**src/rtl/head_launch_pkg.sv**
```systemverilog
// Shared types, cfg select codes and default widths for the head array launcher.
package head_launch_pkg;

  typedef enum logic [2:0] {
    ST_IDLE,
    ST_CFG,
    ST_STATE,
    ST_START,
    ST_WAIT,
    ST_DONE
  } launch_state_t;

  localparam logic [2:0] CFG_SEL_OP    = 3'd0;
  localparam logic [2:0] CFG_SEL_USR   = 3'd1;
  localparam logic [2:0] CFG_SEL_MODEL = 3'd2;
  localparam logic [2:0] CFG_SEL_PMU   = 3'd3;
  localparam logic [2:0] CFG_SEL_RC    = 3'd4;

  localparam int NUM_HEAD_DEF    = 16;
  localparam int STATE_W_DEF     = 32;
  localparam int OP_CFG_W_DEF    = 41;
  localparam int USR_CFG_W_DEF   = 12;
  localparam int MODEL_CFG_W_DEF = 30;
  localparam int PMU_CFG_W_DEF   = 4;
  localparam int RC_CFG_W_DEF    = 84;
  localparam int CFG_WD_W_DEF    = 84;
  localparam int TIMEOUT_CYC_DEF = 65535;

endpackage

```
**src/rtl/head_array_launcher_if.sv**
```systemverilog
// Host-side config write and launch command interface of the head array launcher.
interface head_array_launcher_if
  import head_launch_pkg::*;
#(
  parameter int NUM_HEAD = NUM_HEAD_DEF,
  parameter int STATE_W  = STATE_W_DEF,
  parameter int CFG_WD_W = CFG_WD_W_DEF
);
  logic                cfg_wen;
  logic [2:0]          cfg_sel;
  logic [CFG_WD_W-1:0] cfg_wdata;
  logic                cmd_vld;
  logic                cmd_rdy;
  logic [STATE_W-1:0]  cmd_state;
  logic [NUM_HEAD-1:0] cmd_head_mask;
  logic                abort;
  logic                busy;
  logic                done;
  logic                done_timeout;
  logic [NUM_HEAD-1:0] finish_map;

  modport master (
    output cfg_wen, cfg_sel, cfg_wdata, cmd_vld, cmd_state, cmd_head_mask, abort,
    input  cmd_rdy, busy, done, done_timeout, finish_map
  );

  modport slave (
    input  cfg_wen, cfg_sel, cfg_wdata, cmd_vld, cmd_state, cmd_head_mask, abort,
    output cmd_rdy, busy, done, done_timeout, finish_map
  );
endinterface

```
**src/rtl/head_cfg_shadow.sv**
```systemverilog
// Five shadow config registers with dirty tracking; a broadcast pulse copies dirty shadows
// to the output buses and strobes their valids for one cycle.
module head_cfg_shadow
  import head_launch_pkg::*;
#(
  parameter int CFG_WD_W    = CFG_WD_W_DEF,
  parameter int OP_CFG_W    = OP_CFG_W_DEF,
  parameter int USR_CFG_W   = USR_CFG_W_DEF,
  parameter int MODEL_CFG_W = MODEL_CFG_W_DEF,
  parameter int PMU_CFG_W   = PMU_CFG_W_DEF,
  parameter int RC_CFG_W    = RC_CFG_W_DEF
) (
  input  logic                   clk,
  input  logic                   rst_n,
  input  logic                   wen,
  input  logic [2:0]             sel,
  input  logic [CFG_WD_W-1:0]    wdata,
  input  logic                   bcast,
  output logic [OP_CFG_W-1:0]    op_cfg,
  output logic [USR_CFG_W-1:0]   usr_cfg,
  output logic [MODEL_CFG_W-1:0] model_cfg,
  output logic [PMU_CFG_W-1:0]   pmu_cfg,
  output logic [RC_CFG_W-1:0]    rc_cfg,
  output logic [4:0]             vld
);

  for (genvar g = 0; g < 5; g++) begin : g_ch
    localparam int W = (g == 0) ? OP_CFG_W  :
                       (g == 1) ? USR_CFG_W :
                       (g == 2) ? MODEL_CFG_W :
                       (g == 3) ? PMU_CFG_W : RC_CFG_W;

    logic [W-1:0] shadow_q;
    logic [W-1:0] out_q;
    logic         dirty_q;
    logic         vld_q;
    logic         wr;
    logic         send;

    assign wr   = wen && (sel == 3'(g));
    // A write landing in the broadcast cycle is sent straight through.
    assign send = bcast && (dirty_q || wr);

    always_ff @(posedge clk or negedge rst_n) begin
      if (!rst_n) begin
        shadow_q <= '0;
        out_q    <= '0;
        dirty_q  <= 1'b0;
        vld_q    <= 1'b0;
      end else begin
        vld_q <= send;
        if (wr) shadow_q <= wdata[W-1:0];
        if (send) out_q <= wr ? wdata[W-1:0] : shadow_q;
        if (wr) dirty_q <= 1'b1;
        else if (bcast) dirty_q <= 1'b0;
      end
    end

    assign vld[g] = vld_q;
  end

  assign op_cfg    = g_ch[0].out_q;
  assign usr_cfg   = g_ch[1].out_q;
  assign model_cfg = g_ch[2].out_q;
  assign pmu_cfg   = g_ch[3].out_q;
  assign rc_cfg    = g_ch[4].out_q;

endmodule

```
**src/rtl/head_array_launcher.sv**
```systemverilog
// Launch sequencer for an array of heads: cfg broadcast, state update, start, finish collection.
// Optional WAIT timeout enabled by defining HEAD_LAUNCH_TIMEOUT_EN.
//   state    | meaning
//   IDLE     | ready for a launch command
//   CFG      | dirty config strobes on the buses
//   STATE    | control_state updated and strobed
//   START    | head_start pulse to the selected heads
//   WAIT     | collecting finishes (optionally bounded)
//   DONE     | one-cycle completion pulse
module head_array_launcher
  import head_launch_pkg::*;
#(
  parameter int NUM_HEAD    = NUM_HEAD_DEF,
  parameter int STATE_W     = STATE_W_DEF,
  parameter int OP_CFG_W    = OP_CFG_W_DEF,
  parameter int USR_CFG_W   = USR_CFG_W_DEF,
  parameter int MODEL_CFG_W = MODEL_CFG_W_DEF,
  parameter int PMU_CFG_W   = PMU_CFG_W_DEF,
  parameter int RC_CFG_W    = RC_CFG_W_DEF,
  parameter int CFG_WD_W    = CFG_WD_W_DEF,
  parameter int TIMEOUT_CYC = TIMEOUT_CYC_DEF
) (
  input  logic                   clk,
  input  logic                   rst_n,
  head_array_launcher_if.slave   host,
  output logic [OP_CFG_W-1:0]    op_cfg,
  output logic [USR_CFG_W-1:0]   usr_cfg,
  output logic [MODEL_CFG_W-1:0] model_cfg,
  output logic [PMU_CFG_W-1:0]   pmu_cfg,
  output logic [RC_CFG_W-1:0]    rc_cfg,
  output logic                   op_cfg_vld,
  output logic                   usr_cfg_vld,
  output logic                   model_cfg_vld,
  output logic                   pmu_cfg_vld,
  output logic                   rc_cfg_vld,
  output logic [STATE_W-1:0]     control_state,
  output logic                   control_state_update,
  output logic [NUM_HEAD-1:0]    head_start,
  input  logic [NUM_HEAD-1:0]    head_finish
);

  launch_state_t       state_q, state_nxt;
  logic                rdy_q;
  logic                accept;
  logic [NUM_HEAD-1:0] mask_q, fmap_q, fmap_nxt;
  logic [STATE_W-1:0]  st_lat_q, ctrl_q;
  logic                update_q;
  logic                timed_out;
  logic [4:0]          vld;

  assign host.cmd_rdy = rdy_q && (state_q == ST_IDLE);
  assign accept       = host.cmd_vld && host.cmd_rdy;
  assign fmap_nxt     = fmap_q | (head_finish & mask_q);

`ifdef HEAD_LAUNCH_TIMEOUT_EN
  logic [31:0] wait_cnt_q;
  logic        timeout_q;
  assign timed_out = (state_q == ST_WAIT) && (wait_cnt_q == 32'(TIMEOUT_CYC - 1));

  always_ff @(posedge clk or negedge rst_n) begin
    if (!rst_n) begin
      wait_cnt_q <= '0;
      timeout_q  <= 1'b0;
    end else begin
      wait_cnt_q <= (state_q == ST_WAIT) ? wait_cnt_q + 32'd1 : '0;
      timeout_q  <= (state_q == ST_WAIT) && (state_nxt == ST_DONE) && (fmap_nxt != mask_q);
    end
  end
  assign host.done_timeout = (state_q == ST_DONE) && timeout_q;
`else
  assign timed_out         = 1'b0;
  assign host.done_timeout = 1'b0;
`endif

  always_comb begin
    state_nxt = state_q;
    case (state_q)
      ST_IDLE:  if (accept) state_nxt = ST_CFG;
      ST_CFG:   state_nxt = ST_STATE;
      ST_STATE: state_nxt = ST_START;
      ST_START: state_nxt = ST_WAIT;
      ST_WAIT:  if (fmap_nxt == mask_q || timed_out) state_nxt = ST_DONE;
      ST_DONE:  state_nxt = ST_IDLE;
      default:  state_nxt = ST_IDLE;
    endcase
    if (host.abort && state_q != ST_IDLE) state_nxt = ST_IDLE;
  end

  always_ff @(posedge clk or negedge rst_n) begin
    if (!rst_n) begin
      state_q  <= ST_IDLE;
      rdy_q    <= 1'b0;
      mask_q   <= '0;
      st_lat_q <= '0;
      fmap_q   <= '0;
      ctrl_q   <= '0;
      update_q <= 1'b0;
    end else begin
      state_q  <= state_nxt;
      rdy_q    <= 1'b1;
      update_q <= (state_q == ST_CFG) && (state_nxt == ST_STATE);
      if ((state_q == ST_CFG) && (state_nxt == ST_STATE)) ctrl_q <= st_lat_q;
      if (accept) begin
        mask_q   <= host.cmd_head_mask;
        st_lat_q <= host.cmd_state;
        fmap_q   <= '0;
      end else if (state_q == ST_WAIT) begin
        fmap_q <= fmap_nxt;
      end
    end
  end

  head_cfg_shadow #(
    .CFG_WD_W   (CFG_WD_W),
    .OP_CFG_W   (OP_CFG_W),
    .USR_CFG_W  (USR_CFG_W),
    .MODEL_CFG_W(MODEL_CFG_W),
    .PMU_CFG_W  (PMU_CFG_W),
    .RC_CFG_W   (RC_CFG_W)
  ) u_shadow (
    .clk      (clk),
    .rst_n    (rst_n),
    .wen      (host.cfg_wen),
    .sel      (host.cfg_sel),
    .wdata    (host.cfg_wdata),
    .bcast    (accept),
    .op_cfg   (op_cfg),
    .usr_cfg  (usr_cfg),
    .model_cfg(model_cfg),
    .pmu_cfg  (pmu_cfg),
    .rc_cfg   (rc_cfg),
    .vld      (vld)
  );

  assign op_cfg_vld           = vld[0];
  assign usr_cfg_vld          = vld[1];
  assign model_cfg_vld        = vld[2];
  assign pmu_cfg_vld          = vld[3];
  assign rc_cfg_vld           = vld[4];
  assign control_state        = ctrl_q;
  assign control_state_update = update_q;
  assign head_start           = (state_q == ST_START) ? mask_q : '0;
  assign host.busy            = (state_q != ST_IDLE);
  assign host.done            = (state_q == ST_DONE);
  assign host.finish_map      = fmap_q;

endmodule

```
**src/flat_wrapper.sv**
```systemverilog
// flat-port wrapper written by rule: the top's interface ports become plain ports
module head_array_launcher_flat import head_launch_pkg::*;
#(
  parameter int NUM_HEAD    = NUM_HEAD_DEF,
  parameter int STATE_W     = STATE_W_DEF,
  parameter int OP_CFG_W    = OP_CFG_W_DEF,
  parameter int USR_CFG_W   = USR_CFG_W_DEF,
  parameter int MODEL_CFG_W = MODEL_CFG_W_DEF,
  parameter int PMU_CFG_W   = PMU_CFG_W_DEF,
  parameter int RC_CFG_W    = RC_CFG_W_DEF,
  parameter int CFG_WD_W    = CFG_WD_W_DEF,
  parameter int TIMEOUT_CYC = TIMEOUT_CYC_DEF
)
  (clk, rst_n, op_cfg, usr_cfg, model_cfg, pmu_cfg, rc_cfg, op_cfg_vld, usr_cfg_vld, model_cfg_vld, pmu_cfg_vld, rc_cfg_vld, control_state, control_state_update, head_start, head_finish, host_cfg_wen, host_cfg_sel, host_cfg_wdata, host_cmd_vld, host_cmd_state, host_cmd_head_mask, host_abort, host_cmd_rdy, host_busy, host_done, host_done_timeout, host_finish_map);
  head_array_launcher_if #(.NUM_HEAD(NUM_HEAD), .STATE_W(STATE_W), .CFG_WD_W(CFG_WD_W)) host_i ();
  input  logic clk;
  input  logic rst_n;
  output logic [OP_CFG_W-1:0] op_cfg;
  output logic [USR_CFG_W-1:0] usr_cfg;
  output logic [MODEL_CFG_W-1:0] model_cfg;
  output logic [PMU_CFG_W-1:0] pmu_cfg;
  output logic [RC_CFG_W-1:0] rc_cfg;
  output logic op_cfg_vld;
  output logic usr_cfg_vld;
  output logic model_cfg_vld;
  output logic pmu_cfg_vld;
  output logic rc_cfg_vld;
  output logic [STATE_W-1:0] control_state;
  output logic control_state_update;
  output logic [NUM_HEAD-1:0] head_start;
  input  logic [NUM_HEAD-1:0] head_finish;
  input wire logic [$bits(host_i.cfg_wen)-1:0] host_cfg_wen;
  input wire logic [$bits(host_i.cfg_sel)-1:0] host_cfg_sel;
  input wire logic [$bits(host_i.cfg_wdata)-1:0] host_cfg_wdata;
  input wire logic [$bits(host_i.cmd_vld)-1:0] host_cmd_vld;
  input wire logic [$bits(host_i.cmd_state)-1:0] host_cmd_state;
  input wire logic [$bits(host_i.cmd_head_mask)-1:0] host_cmd_head_mask;
  input wire logic [$bits(host_i.abort)-1:0] host_abort;
  output wire logic [$bits(host_i.cmd_rdy)-1:0] host_cmd_rdy;
  output wire logic [$bits(host_i.busy)-1:0] host_busy;
  output wire logic [$bits(host_i.done)-1:0] host_done;
  output wire logic [$bits(host_i.done_timeout)-1:0] host_done_timeout;
  output wire logic [$bits(host_i.finish_map)-1:0] host_finish_map;
  assign host_i.cfg_wen = host_cfg_wen;
  assign host_i.cfg_sel = host_cfg_sel;
  assign host_i.cfg_wdata = host_cfg_wdata;
  assign host_i.cmd_vld = host_cmd_vld;
  assign host_i.cmd_state = host_cmd_state;
  assign host_i.cmd_head_mask = host_cmd_head_mask;
  assign host_i.abort = host_abort;
  assign host_cmd_rdy = host_i.cmd_rdy;
  assign host_busy = host_i.busy;
  assign host_done = host_i.done;
  assign host_done_timeout = host_i.done_timeout;
  assign host_finish_map = host_i.finish_map;
  head_array_launcher #(.NUM_HEAD(NUM_HEAD), .STATE_W(STATE_W), .OP_CFG_W(OP_CFG_W), .USR_CFG_W(USR_CFG_W), .MODEL_CFG_W(MODEL_CFG_W), .PMU_CFG_W(PMU_CFG_W), .RC_CFG_W(RC_CFG_W), .CFG_WD_W(CFG_WD_W), .TIMEOUT_CYC(TIMEOUT_CYC)) u_core (.clk(clk), .rst_n(rst_n), .host(host_i), .op_cfg(op_cfg), .usr_cfg(usr_cfg), .model_cfg(model_cfg), .pmu_cfg(pmu_cfg), .rc_cfg(rc_cfg), .op_cfg_vld(op_cfg_vld), .usr_cfg_vld(usr_cfg_vld), .model_cfg_vld(model_cfg_vld), .pmu_cfg_vld(pmu_cfg_vld), .rc_cfg_vld(rc_cfg_vld), .control_state(control_state), .control_state_update(control_state_update), .head_start(head_start), .head_finish(head_finish));
endmodule
```
**config.mk**
```make
export PLATFORM = asap7
export DESIGN_NAME = head_array_launcher_flat
export DESIGN_NICKNAME = d
export VERILOG_FILES = /design/src/rtl/head_launch_pkg.sv /design/src/rtl/head_array_launcher_if.sv /design/src/rtl/head_cfg_shadow.sv /design/src/rtl/head_array_launcher.sv /design/src/flat_wrapper.sv
export SDC_FILE = /design/constraint.sdc
export NUM_CORES = 1
export LEC_CHECK = 0
export BUFFER_PORTS_ARGS = -buffer_cell BUFx2_ASAP7_75t_R
export CORE_ASPECT_RATIO = 1.4
export CORE_UTILIZATION = 51
export CORNER = BC
export DETAILED_ROUTE_END_ITERATION = 6
export PLACE_DENSITY = 0.87
export SLEW_MARGIN = 20
export SYNTH_ARGS = -nofsm -noshare
export SYNTH_HDL_FRONTEND = slang
export SYNTH_SLANG_ARGS = --single-unit
```
**constraint.sdc**
```tcl
# times in ps, capacitances in fF
create_clock -name clk -period 203 [get_ports clk]
set_clock_uncertainty 5 [all_clocks]
set_input_delay 20.3 -clock clk [delete_from_list [all_inputs] [get_ports clk]]
set_output_delay 20.3 -clock clk [all_outputs]
set_load 2 [all_outputs]
```
==> run summary, run 1 <==
• finished, violations left — result of the run
• negative setup slack — violations in the final reports
• 8 — peak fanout along the critical path
• 453 — sink count of the clock tree
• 24 ps — clock edge transition at the registers on the reported setup and hold paths
• 217 ps — crit path DAT
• 336.3 um2 — placement-stage cell area
• compound AO/OA/AOI/OAI gates — combinational family with the most area after synthesis
• 219.0 nW — Leak Pwr
• 643.0 um2 — Die Area
• built — CTS tree
• 730 — number of design-rule violations left by the first detailed-router iteration
• 1750 — instance count of the mapped netlist
• 0% — arithmetic-cell share of the synthesized area counting full adders, half adders and majority gates
• yes — RSZ-0062 raised after global routing
• 24660 — detailed-route via count
• register to primary output — worst setup path category
• 15.29% — Global Route Usage Sum
• 0.1586 um2 — Mean Syn Cell Area
• 12610 um — first-pass GRT wire length
• 61.85% — top-area cell type share of the netlist area
• 0 — count of maximum capacitance violations
• 15.11% — Simple-Gate Fraction of Synth Area
• 453 — flip-flop and latch count after synthesis
• DFFASRHQNx1_ASAP7_75t_R — Post-synth top flop
• 0.6002 — final weighted congestion in routability-driven placement
• 4684 um — detailed-placement wirelength estimate
• primary output — CP Capture Type
• 36020 mW/mm2 — Power Dens Cells
• register — sort of element at the start of the critical path
• 399 — I/O Buffers
• DFFASRHQNx1_ASAP7_75t_R — most frequent cell after synthesis
• 536.0 um2 — Std-Cell Core Area
• DFFASRHQNx1_ASAP7_75t_R 62%, OA21x2_ASAP7_75t_R 8.2%, AO21x1_ASAP7_75t_R 6.9% — largest cells by area after synthesis
• 14.87 mW — Overall Power
• -38.98 ps — setup slack after layout
• 0.05777% — xor and xnor area share after synthesis
• 178 ps — Data required, critical path
• 401 — top-level port count
• 48.84% — proportion of layout cells with a drive suffix above 1
• 3523 — number of non-filler instances in the completed layout
• 1 — H-Tree Depth
• 2.538 um — wire length per cell
• 61.85% — sequential share of the synthesized area
• DFFASRHQNx1_ASAP7_75t_R — largest area contributor in the synthesized netlist
• 0 — DRC
• 22370 — vias in the first global route
• 0 — fin. max-slew vios
• 77.00% — Layout Utilization
• 242.0 ps — post-layout minimum cycle time
• 16.33% — post-synthesis compound-gate area fraction
• 21.72 um — width of the die
• 2797 — cell total after placement
• 0 — number of hold violations in the final report
• 0 — total inserted antenna cells
• 1566 — fillcell total
• 214 — endpoints failing setup
• 71 ps — latest clock arrival within the worst-skew pair
• 23.55% — tightest slew margin relative to the limit
• 1 — count of synthesis-stage warnings from yosys
• 29.61 um — Chip Height
• 54 — largest net degree at the start of global routing
• 48.66% — area growth from synthesis to layout
• 8940 um — total routed wirelength
• 4 — Initial DRT Pass Iterations
• 6.999 — vias per inst
• 412.7 um2 — post-route design area
• 244.6 ps — Slew @ Worst Pin
• 119.2% — Final period util
• 3.091 ps — hold slack final
• BUFx8_ASAP7_75t_R — root cell of the clock tree
• 453 x DFFASRHQNx1_ASAP7_75t_R, 252 x INVx1_ASAP7_75t_R, 222 x OA21x2_ASAP7_75t_R, 218 x AO21x1_ASAP7_75t_R, 208 x NAND2x1_ASAP7_75t_R — top cells by instance count after synthesis
• 21 — clock buffer count from CTS
• 4132 MHz — max frequency
• 3 — Max Root-Sink Buffers
• 100.0% — share of async-settable or async-resettable flops after synthesis
• input port to register — HP Class
• 0 — remaining number of nets flagged by the antenna check after routing
• 51.80% — initial standard-cell utilization of the core
• 3463 — number of nets in the finished design
• 101 — Row Count
• 277.6 um2 — netlist area before placement
• 26 — distinct cell type count after synthesis
• 0 — remaining global-route overflow
• 0.01546 V — maximum VDD drop
## through the flow
step	setup TNS, ps	setup WS, ps
3_5_place_dp	-1308	-15.35
3_3_place_gp	-1075	-13.74
5_1_grt	-4243	-45.19
4_1_cts	-1728	-31.92
2_1_floorplan	-964.0	-10.60
6_report	-3150	-38.98
## routing by layer
metal  track usage, %  wire length, um  up-vias  share of wire, %
M7             0.1754               25        -              0.28
M6                  0                2       10             0.022
M5              4.991              563       12               6.3
M4              3.227             1230      447                14
M3              34.27             4723     2900                53
M2              32.18             2395    13180                27
M1                  -                -     8112                 -
## placed cells by master (no fill, tap or decap), drive strengths merged
cell       instances
OA21             222
AOI221             1
AOI211             1
AOI21              4
AND3              19
AO32               2
OAI21              5
NAND2            208
TIEHI            454
OR3                7
OR4                4
AO21             218
OA33               7
AO221              1
CKINVDC            1
AND5               1
TIELO              1
DFFASRHQN        453
NOR2             192
XOR2               1
BUF             1208
AO22               6
AND4               2
AND2              42
INV              260
NAND3              1
## power breakdown
group	internal, mW	switching (mW)	total, mW
Sequential	5.06	1.13	6.18
Combinational	3.52	3.00	6.52
Clock	1.02	1.14	2.16
Total	9.60	5.27	14.9
## flip-flops by register name, summed over array words and instances, names as in the netlist
register	flops
u_core.control_state_update	1
u_core.u_shadow.g_ch.dirty_q	5
u_core.u_shadow.rc_cfg	84
u_core.st_lat_q	32
u_core.u_shadow.pmu_cfg	4
u_core.control_state	32
u_core.u_shadow.model_cfg	30
u_core.rdy_q	1
u_core.state_q	3
u_core.host.finish_map	16
u_core.u_shadow.g_ch.shadow_q	171
u_core.u_shadow.op_cfg	41
u_core.u_shadow.usr_cfg	12
u_core.mask_q	16
u_core.u_shadow.g_ch.vld_q	5
## worst paths after layout
path                                                                   to  depth (start not counted)  slack (ps)                                         from
max reg2reg                        u_core.u_shadow.op_cfg[24]$_DFFE_PN0P_                          9         -26                  u_core.state_q[0]$_DFF_PN0_
max in group asynchronous       u_core.u_shadow.model_cfg[15]$_DFFE_PN0P_                          6          75                                        rst_n
min                                       u_core.st_lat_q[30]$_DFFE_PN0P_                          6           3                           host_cmd_state[30]
min in group asynchronous  u_core.u_shadow.g_ch[4].shadow_q[74]$_DFF_PN0_                          5           5                                        rst_n
max                                                         head_start[8]                          6         -39                  u_core.state_q[2]$_DFF_PN0_
min reg2reg                   u_core.u_shadow.g_ch[2].dirty_q$_DFFE_PN0P_                          1          33  u_core.u_shadow.g_ch[2].dirty_q$_DFFE_PN0P_
## area by class of cell
cell class	count	area, um2	area share (%)
multi-input cells	944	95.16	23.06
tie cells	455	19.90	4.822
repair inverters	1	0.05832	0.01413
clock inverters	8	0.8602	0.2084
well taps	202	5.890	1.427
repair buffers	1179	100.6	24.38
clock buffers	29	7.305	1.770
flip-flops and latches	453	171.7	41.61
inverters	252	11.20	2.713
## worst max-delay path, stage by stage, from the launching register on
cell and delay, ps:
DFFASRHQNx1_ASAP7_75t_R 45, BUFx3_ASAP7_75t_R 17, INVx2_ASAP7_75t_R 6, OR3x2_ASAP7_75t_R 30
BUFx6f_ASAP7_75t_R 20, NOR2x1_ASAP7_75t_R 10, BUFx3_ASAP7_75t_R 16
## repair_timing
item / CTS / global route
pin swaps: 91 / 15
setup endpoints to repair: 179 / 226
endpoints found under the hold margin: 668 / 46
hold buffers: 579 / 54
setup buffers: 22 / 7
gates resized for setup: 219 / 100
cloned: 30 / 2
## kinds of logic after synthesis
group	count (synthesis)
AO/OA/AOI/OAI	467
XOR/XNOR	1
buffers and inverters	351
flip-flops	453
other	2
AND/OR/NAND/NOR	476
No activity file was read; power rests on OpenSTA's default activity.
==> inputs of run 2 (changes only) <==
Settings changed: CORE_UTILIZATION 51 to 41, CTS_BUF_LIST from default to BUFx4_ASAP7_75t_R, PLACE_DENSITY 0.87 to 0.75.
==> run 2 against run 1 <==
Effect of this change: the flow still finishes with violations (negative setup slack); sequential power hardly changed; non-clock buffer count up 164; maximum frequency down 5.0%; core utilization is 13 points lower; total power increased by 2.7%; via count up 0.79%; wire length fell by 0.30%; highest routed layer unchanged.
==> run summary, run 2 (synthesis gave the netlist of run 1 again) <==
• -4937 ps — Total Negative Setup Slacks
• 178 ps — Data required, critical path
• 3927 MHz — max frequency
• yes — RSZ-0062 raised after global routing
• 3680 — number of nets in the finished design
• -6.838 ps — pre-CTS setup slack
• 453 — sink count of the clock tree
• 8 — peak fanout along the critical path
• 786.7 um2 — Die Area
• BUFx2_ASAP7_75t_R — leading cell type in the layout, fill and taps excluded
• 0.5779 — final weighted congestion in routability-driven placement
• 34.89% — proportion of total power due to net switching
• 35380 mW/mm2 — Power Dens Cells
• 59 — largest net degree at the start of global routing
• BUFx4_ASAP7_75t_R — root cell of the clock tree
• 43.7% — Combinational Power Share
• 401 — top-level port count
• 1147 um — wire length on M4
• 2811 — cell total after placement
• 52.47% — proportion of layout cells with a drive suffix above 1
• 125.4% — Final period util
• 229 ps — crit path DAT
• 254.7 ps — post-layout minimum cycle time
• register to primary output — worst setup path category
• 0.01793 V — maximum VDD drop
• 22220 — vias in the first global route
• 2558 um — post-route M2 wirelength
• 171 — flip-flop count of the largest register after layout
• 3792 — number of non-filler instances in the completed layout
• 0 — DRC
• 8913 um — total routed wirelength
• u_core.u_shadow.g_ch.shadow_q — Biggest register
• 23.99 um — width of the die
• 1167 x BUFx2_ASAP7_75t_R, 454 x TIEHIx1_ASAP7_75t_R, 453 x DFFASRHQNx1_ASAP7_75t_R, 247 x INVx1_ASAP7_75t_R, 222 x OA21x2_ASAP7_75t_R — most used cells in the layout excluding fill and tap cells
• 45.91% — tightest slew margin relative to the limit
• negative setup slack — violations in the final reports
• 15.26 mW — Overall Power
• 3 — Max Root-Sink Buffers
• 55.36% — area growth from synthesis to layout
• built — CTS tree
• 11.99% — Global Route Usage Sum
• 0 — count of maximum capacitance violations
• 32.79 um — Chip Height
• 0 — fin. max-slew vios
• 231.3 nW — Leak Pwr
• 24850 — detailed-route via count
• 113 — Row Count
• 4 — Initial DRT Pass Iterations
• 0 — remaining number of nets flagged by the antenna check after routing
• 40.3% — share of total power in sequential cells
• finished, violations left — result of the run
• 0 — remaining global-route overflow
• 242 — endpoints failing setup
• 81 ps — latest clock arrival within the worst-skew pair
• M7 — Highest Signal Layer
• -51.66 ps — setup slack after layout
• register — sort of element at the start of the critical path
• 41.51% — initial standard-cell utilization of the core
• 3 — H-Tree Depth
• 16.0% — Clock power frac
• input port to async pin — HP Class
• 74 — clock buffer count from CTS
• 0 — total inserted antenna cells
• 632 — number of design-rule violations left by the first detailed-router iteration
• 399 — I/O Buffers
• 6.554 — vias per inst
• 4696 um — detailed-placement wirelength estimate
• 9.937 mW — internal power
• 668.9 um2 — Std-Cell Core Area
• 4635 um — DR WL M3
• 5.324 mW — Sw Pwr
• 173.1 ps — Slew @ Worst Pin
• 0 — number of hold violations in the final report
• 17 ps — clock edge transition at the registers on the reported setup and hold paths
• 12100 um — first-pass GRT wire length
• 2558 — fillcell total
• primary output — CP Capture Type
• 2.350 um — wire length per cell
## run 2: cell count changes in the layout (fill, tap and decap cells not counted), moves of 13 or more
cell,previous run,this run
AND2x2_ASAP7_75t_R,30,13
AND2x4_ASAP7_75t_R,12,29
BUFx16f_ASAP7_75t_R,21,0
BUFx2_ASAP7_75t_R,1017,1167
BUFx4_ASAP7_75t_R,0,103
BUFx6f_ASAP7_75t_R,54,69
INVx2_ASAP7_75t_R,4,17
## run 2: area by class of cell
cell class	count	area (um2)	area share [%]
sequential	453	171.7	39.81
timing repair buffer	1343	114.0	26.43
multi-input combinational	945	96.62	22.40
tie	455	19.90	4.614
inverter	252	11.15	2.586
clock buffer	101	10.31	2.390
tap	226	6.590	1.528
clock inverter	17	1.035	0.2400
## run 2: timing repair
action                                  in CTS  in global routing
endpoints found under the hold margin      688                 77
pin swaps                                   88                 36
gates cloned                                35                 13
setup buffers                               25                 19
endpoints found under the setup margin     200                247
hold buffers                               598                187
## run 2: final timing paths
kind	start	end	slack (ps)	cells past startpoint
min in group clk	host_cfg_wdata[28]	u_core.u_shadow.g_ch[0].shadow_q[28]$_DFF_PN0_	6	6
worst max register to register	u_core.state_q[1]$_DFF_PN0_	u_core.u_shadow.op_cfg[14]$_DFFE_PN0P_	-37	11
worst max-delay path	u_core.state_q[1]$_DFF_PN0_	head_start[9]	-52	5
max in group asynchronous	rst_n	u_core.u_shadow.op_cfg[31]$_DFFE_PN0P_	117	7
worst min-delay path	rst_n	u_core.u_shadow.g_ch[4].shadow_q[36]$_DFF_PN0_	5	6
worst min register to register	u_core.u_shadow.g_ch[2].dirty_q$_DFFE_PN0P_	u_core.u_shadow.g_ch[2].dirty_q$_DFFE_PN0P_	33	1
## run 2: power groups by stage
stage          combinational, mW  sequential (mW)  clock [mW]
2_1_floorplan               3.65             5.88           0
3_3_place_gp                5.12             5.98           0
3_5_place_dp                5.20             5.98           0
4_1_cts                     6.14             6.03        2.43
5_1_grt                     6.90             6.20        2.57
6_report                    6.66             6.16        2.44
## run 2: routing by layer
metal / track usage (%) / up-vias
M4: 3.460 / 536
M1: - / 8575
M2: 25.34 / 13250
M5: 3.375 / 10
M6: 0 / 6
M3: 26.28 / 2481
M7: 0.1765 / -
## run 2: stage by stage
stage / utilization, % / instance area, um2 / hold WS, ps
final: 64.48 / 431.3 / 4.804
after global routing: 64.48 / 431.3 / -0.2094
after CTS: 61.30 / 410.0 / -33.98
after detailed placement: 50.24 / 336.1 / 27.61
after global placement: 50.24 / 336.1 / 27.46
after floorplan: - / 298.4 / -1.604
## run 2: critical path, cell delays in order, from the launching register on
cell	delay, ps
DFFASRHQNx1_ASAP7_75t_R	46
BUFx3_ASAP7_75t_R	18
OR3x2_ASAP7_75t_R	32
BUFx6f_ASAP7_75t_R	22
NOR2x1_ASAP7_75t_R	11
BUFx3_ASAP7_75t_R	16
==> inputs of run 3 (changes only) <==
Settings changed: PLACE_DENSITY 0.75 to 0.72, SYNTH_HIERARCHICAL from default to 1, SYNTH_MINIMUM_KEEP_SIZE from default to 0.
Clock period 203 ps to 270 ps, I/O delays scaled along.
==> run 3 against run 2 <==
Effect of this change: the flow now finishes without violations; non-clock buffer count fell by 170; sequential share of layout area rose by 3.2 points; wire length fell by 9.4%; sequential power fell by 31%; global-route usage fell by 0.56 points; die area rose by 0.97%; highest routed layer unchanged; worst hold slack improved by 0.45 ps; final area fell by 7.3%; critical path depth rose by 1; first-iteration DRC count fell by 23%.
==> run summary, run 3 <==
• BUFx2_ASAP7_75t_R — leading cell type in the layout, fill and taps excluded
• DFFASRHQNx1_ASAP7_75t_R — largest area contributor in the synthesized netlist
• 42.47% — area growth from synthesis to layout
• 453 — sink count of the clock tree
• complete, no violations — result of the run
• 4140 um — DR WL M3
• 8073 um — total routed wirelength
• 0 — count of maximum capacitance violations
• 0 — remaining number of nets flagged by the antenna check after routing
• 11.43% — Global Route Usage Sum
• M7 — Highest Signal Layer
• 4817 um — detailed-placement wirelength estimate
• 11640 um — first-pass GRT wire length
• 1105 x BUFx2_ASAP7_75t_R, 454 x TIEHIx1_ASAP7_75t_R, 453 x DFFASRHQNx1_ASAP7_75t_R, 253 x INVx1_ASAP7_75t_R, 220 x OA21x2_ASAP7_75t_R — most used cells in the layout excluding fill and tap cells
• 196.4 nW — Leak Pwr
• 114 — Row Count
• 0 — total inserted antenna cells
• 261.6 ps — post-layout minimum cycle time
• 79 ps — latest clock arrival within the worst-skew pair
• 399 — I/O Buffers
• 50.37% — proportion of layout cells with a drive suffix above 1
• 401 — top-level port count
• u_core/st_lat_q[17]$_DFFE_PN0P_ — Reg2Reg Capture Point
• 43.8% — Combinational Power Share
• 1109 um — wire length on M4
• 487 — number of design-rule violations left by the first detailed-router iteration
• 5.256 ps — hold slack final
• 19.54 ps — pre-CTS setup slack
• u_core/state_q[1]$_DFF_PN0_ — launch instance of the worst register-to-register path
• 17.7% — Clock power frac
• 6.422 — vias per inst
• 0 ps — Total Negative Setup Slacks
• 3 — Max Root-Sink Buffers
• primary output — CP Capture Type
• DFFASRHQNx1_ASAP7_75t_R — most frequent cell after synthesis
• 9 — cell depth of the worst flop-to-flop path
• 399.7 um2 — post-route design area
• 4 — Initial DRT Pass Iterations
• 794.3 um2 — Die Area
• 34 — count of synthesis-stage warnings from yosys
• 76 — clock buffer count from CTS
• 44 ps — largest incremental delay on the critical path
• 146.5 ps — Slew @ Worst Pin
• 171 — flip-flop count of the largest register after layout
• 33.17% — proportion of total power due to net switching
• 3521 — number of nets in the finished design
• 3823 MHz — max frequency
• register to primary output — worst setup path category
• 23420 — detailed-route via count
• 2.214 um — wire length per cell
• register — sort of element at the start of the critical path
• 2502 um — post-route M2 wirelength
• 11 ps — Worst R2R Setup Slack
• 21400 — vias in the first global route
• 61.21% — top-area cell type share of the netlist area
• 0 — number of hold violations in the final report
• 0.5900 — final weighted congestion in routability-driven placement
• DFFASRHQNx1_ASAP7_75t_R — Post-synth top flop
• 3 — H-Tree Depth
• 280.5 um2 — netlist area before placement
• DFFASRHQNx1_ASAP7_75t_R — Slowest cell on crit path
• BUFx3, INVx2, OR3x2, BUFx4f, NOR2x1, BUFx2 — critical path cell sequence
• 33 — distinct cell type count after synthesis
• 0 — remaining global-route overflow
• 453 x DFFASRHQNx1_ASAP7_75t_R, 257 x INVx1_ASAP7_75t_R, 220 x OA21x2_ASAP7_75t_R, 213 x AO21x1_ASAP7_75t_R, 205 x NAND2x1_ASAP7_75t_R — top cells by instance count after synthesis
• 0 — endpoints failing setup
• 96.88% — Final period util
• 230 ps — crit path DAT
• 0 — DRC
• yes — RSZ-0062 raised after global routing
• u_core/u_shadow/g_ch.shadow_q — Biggest register
• 0 — fin. max-slew vios
• 7.420 mW — internal power
• 61.21% — sequential share of the synthesized area
• 100.0% — share of async-settable or async-resettable flops after synthesis
• built — CTS tree
• BUFx4_ASAP7_75t_R — root cell of the clock tree
• 77 — largest net degree at the start of global routing
• 0.01419 V — maximum VDD drop
• 2792 — cell total after placement
• 3647 — number of non-filler instances in the completed layout
• 24.11 um — width of the die
• 27780 mW/mm2 — Power Dens Cells
• 3.683 mW — Sw Pwr
• 238 ps — Data required, critical path
• 41.37% — initial standard-cell utilization of the core
• 333.6 um2 — placement-stage cell area
• DFFASRHQNx1_ASAP7_75t_R 61%, OA21x2_ASAP7_75t_R 8.0%, AO21x1_ASAP7_75t_R 6.6% — largest cells by area after synthesis
• 32.95 um — Chip Height
• 54.21% — tightest slew margin relative to the limit
• 8.433 ps — setup slack after layout
• 38.5% — share of total power in sequential cells
• input port to async pin — HP Class
• 453 — flip-flop and latch count after synthesis
• 678.1 um2 — Std-Cell Core Area
• 14 ps — clock edge transition at the registers on the reported setup and hold paths
• 0.1589 um2 — Mean Syn Cell Area
• 4 — peak fanout along the critical path
• 1766 — instance count of the mapped netlist
[run 3: cell count changes in the layout (fill, tap and decap cells not counted), sizes merged, moves of 4 or more]
cell / change
BUF: -155
NOR2: -134
AND2: +122
AOI22: +7
INV: +7
AND3: +6
AO32: +4
[run 3: through the flow]
step	utilization [%]	power, mW
2_1_floorplan	-	7.395
3_3_place_gp	49.19	8.522
3_5_place_dp	49.19	8.574
4_1_cts	57.45	10.95
5_1_grt	58.94	11.42
6_report	58.94	11.10
[run 3: worst max-delay path: cells and delay by family, from the launching register on]
family,cells,cell delay (ps)
buffers and inverters,4,64
AND/OR/NAND/NOR,2,41
flip-flops,1,44
[run 3: cell families (layout without fill, tap and decap cells)]
logic type	Yosys count	count (layout)	synth area share, %
buf+inv	364	1565	7.328
xor+xnor	1	1	0.05717
other cells	3	455	0.04678
flops	453	453	61.21
compound gates	475	475	16.54
simple gates	470	470	14.81
[run 3: power groups by stage]
stage / Combinational [mW] / Sequential [mW] / Clock [mW]
global route: 5.05 / 4.30 / 2.07
CTS: 4.73 / 4.25 / 1.98
floorplan: 3.14 / 4.25 / 0
detailed placement: 4.26 / 4.31 / 0
finish: 4.86 / 4.27 / 1.97
global placement: 4.22 / 4.30 / 0
[run 3: final cells by class]
| class | instances | area [um2] |
|---|---|---|
| Fill cell | 2840 | 278.5 |
| Sequential cell | 453 | 171.7 |
| Multi-Input combinational cell | 946 | 89.24 |
| Timing Repair Buffer | 1173 | 87.76 |
| Tie cell | 455 | 19.90 |
| Clock buffer | 116 | 11.84 |
| Inverter | 260 | 11.53 |
| Tap cell | 228 | 6.648 |
| Clock inverter | 16 | 1.021 |
[run 3: routing by layer]
layer / up-vias / GRT usage (%)
M5: 6 / 3.474
M6: 2 / 0
M1: 8297 / -
M4: 304 / 4.418
M3: 2163 / 24.11
M2: 12650 / 24.04
M7: - / 0.1471
[run 3: how the worst max path moves through the flow]
stage,start,end,cells past startpoint
after floorplan,u_core/state_q[0]$_DFF_PN0_,u_core/u_shadow/rc_cfg[24]$_DFFE_PN0P_,13
after global placement,u_core/state_q[1]$_DFF_PN0_,u_core/u_shadow/rc_cfg[78]$_DFFE_PN0P_,9
after detailed placement,u_core/state_q[1]$_DFF_PN0_,u_core/u_shadow/rc_cfg[82]$_DFFE_PN0P_,9
after CTS,u_core/state_q[2]$_DFF_PN0_,head_start[2],6
after global routing,u_core/state_q[2]$_DFF_PN0_,head_start[14],6
final,u_core/state_q[2]$_DFF_PN0_,head_start[14],6
[run 3: timing repair]
action,in CTS,in global routing
gates cloned,0,2
setup endpoints to repair,16,37
pin swaps,0,2
setup buffers,3,3
hold buffers,586,129
endpoints found under the hold margin,560,87
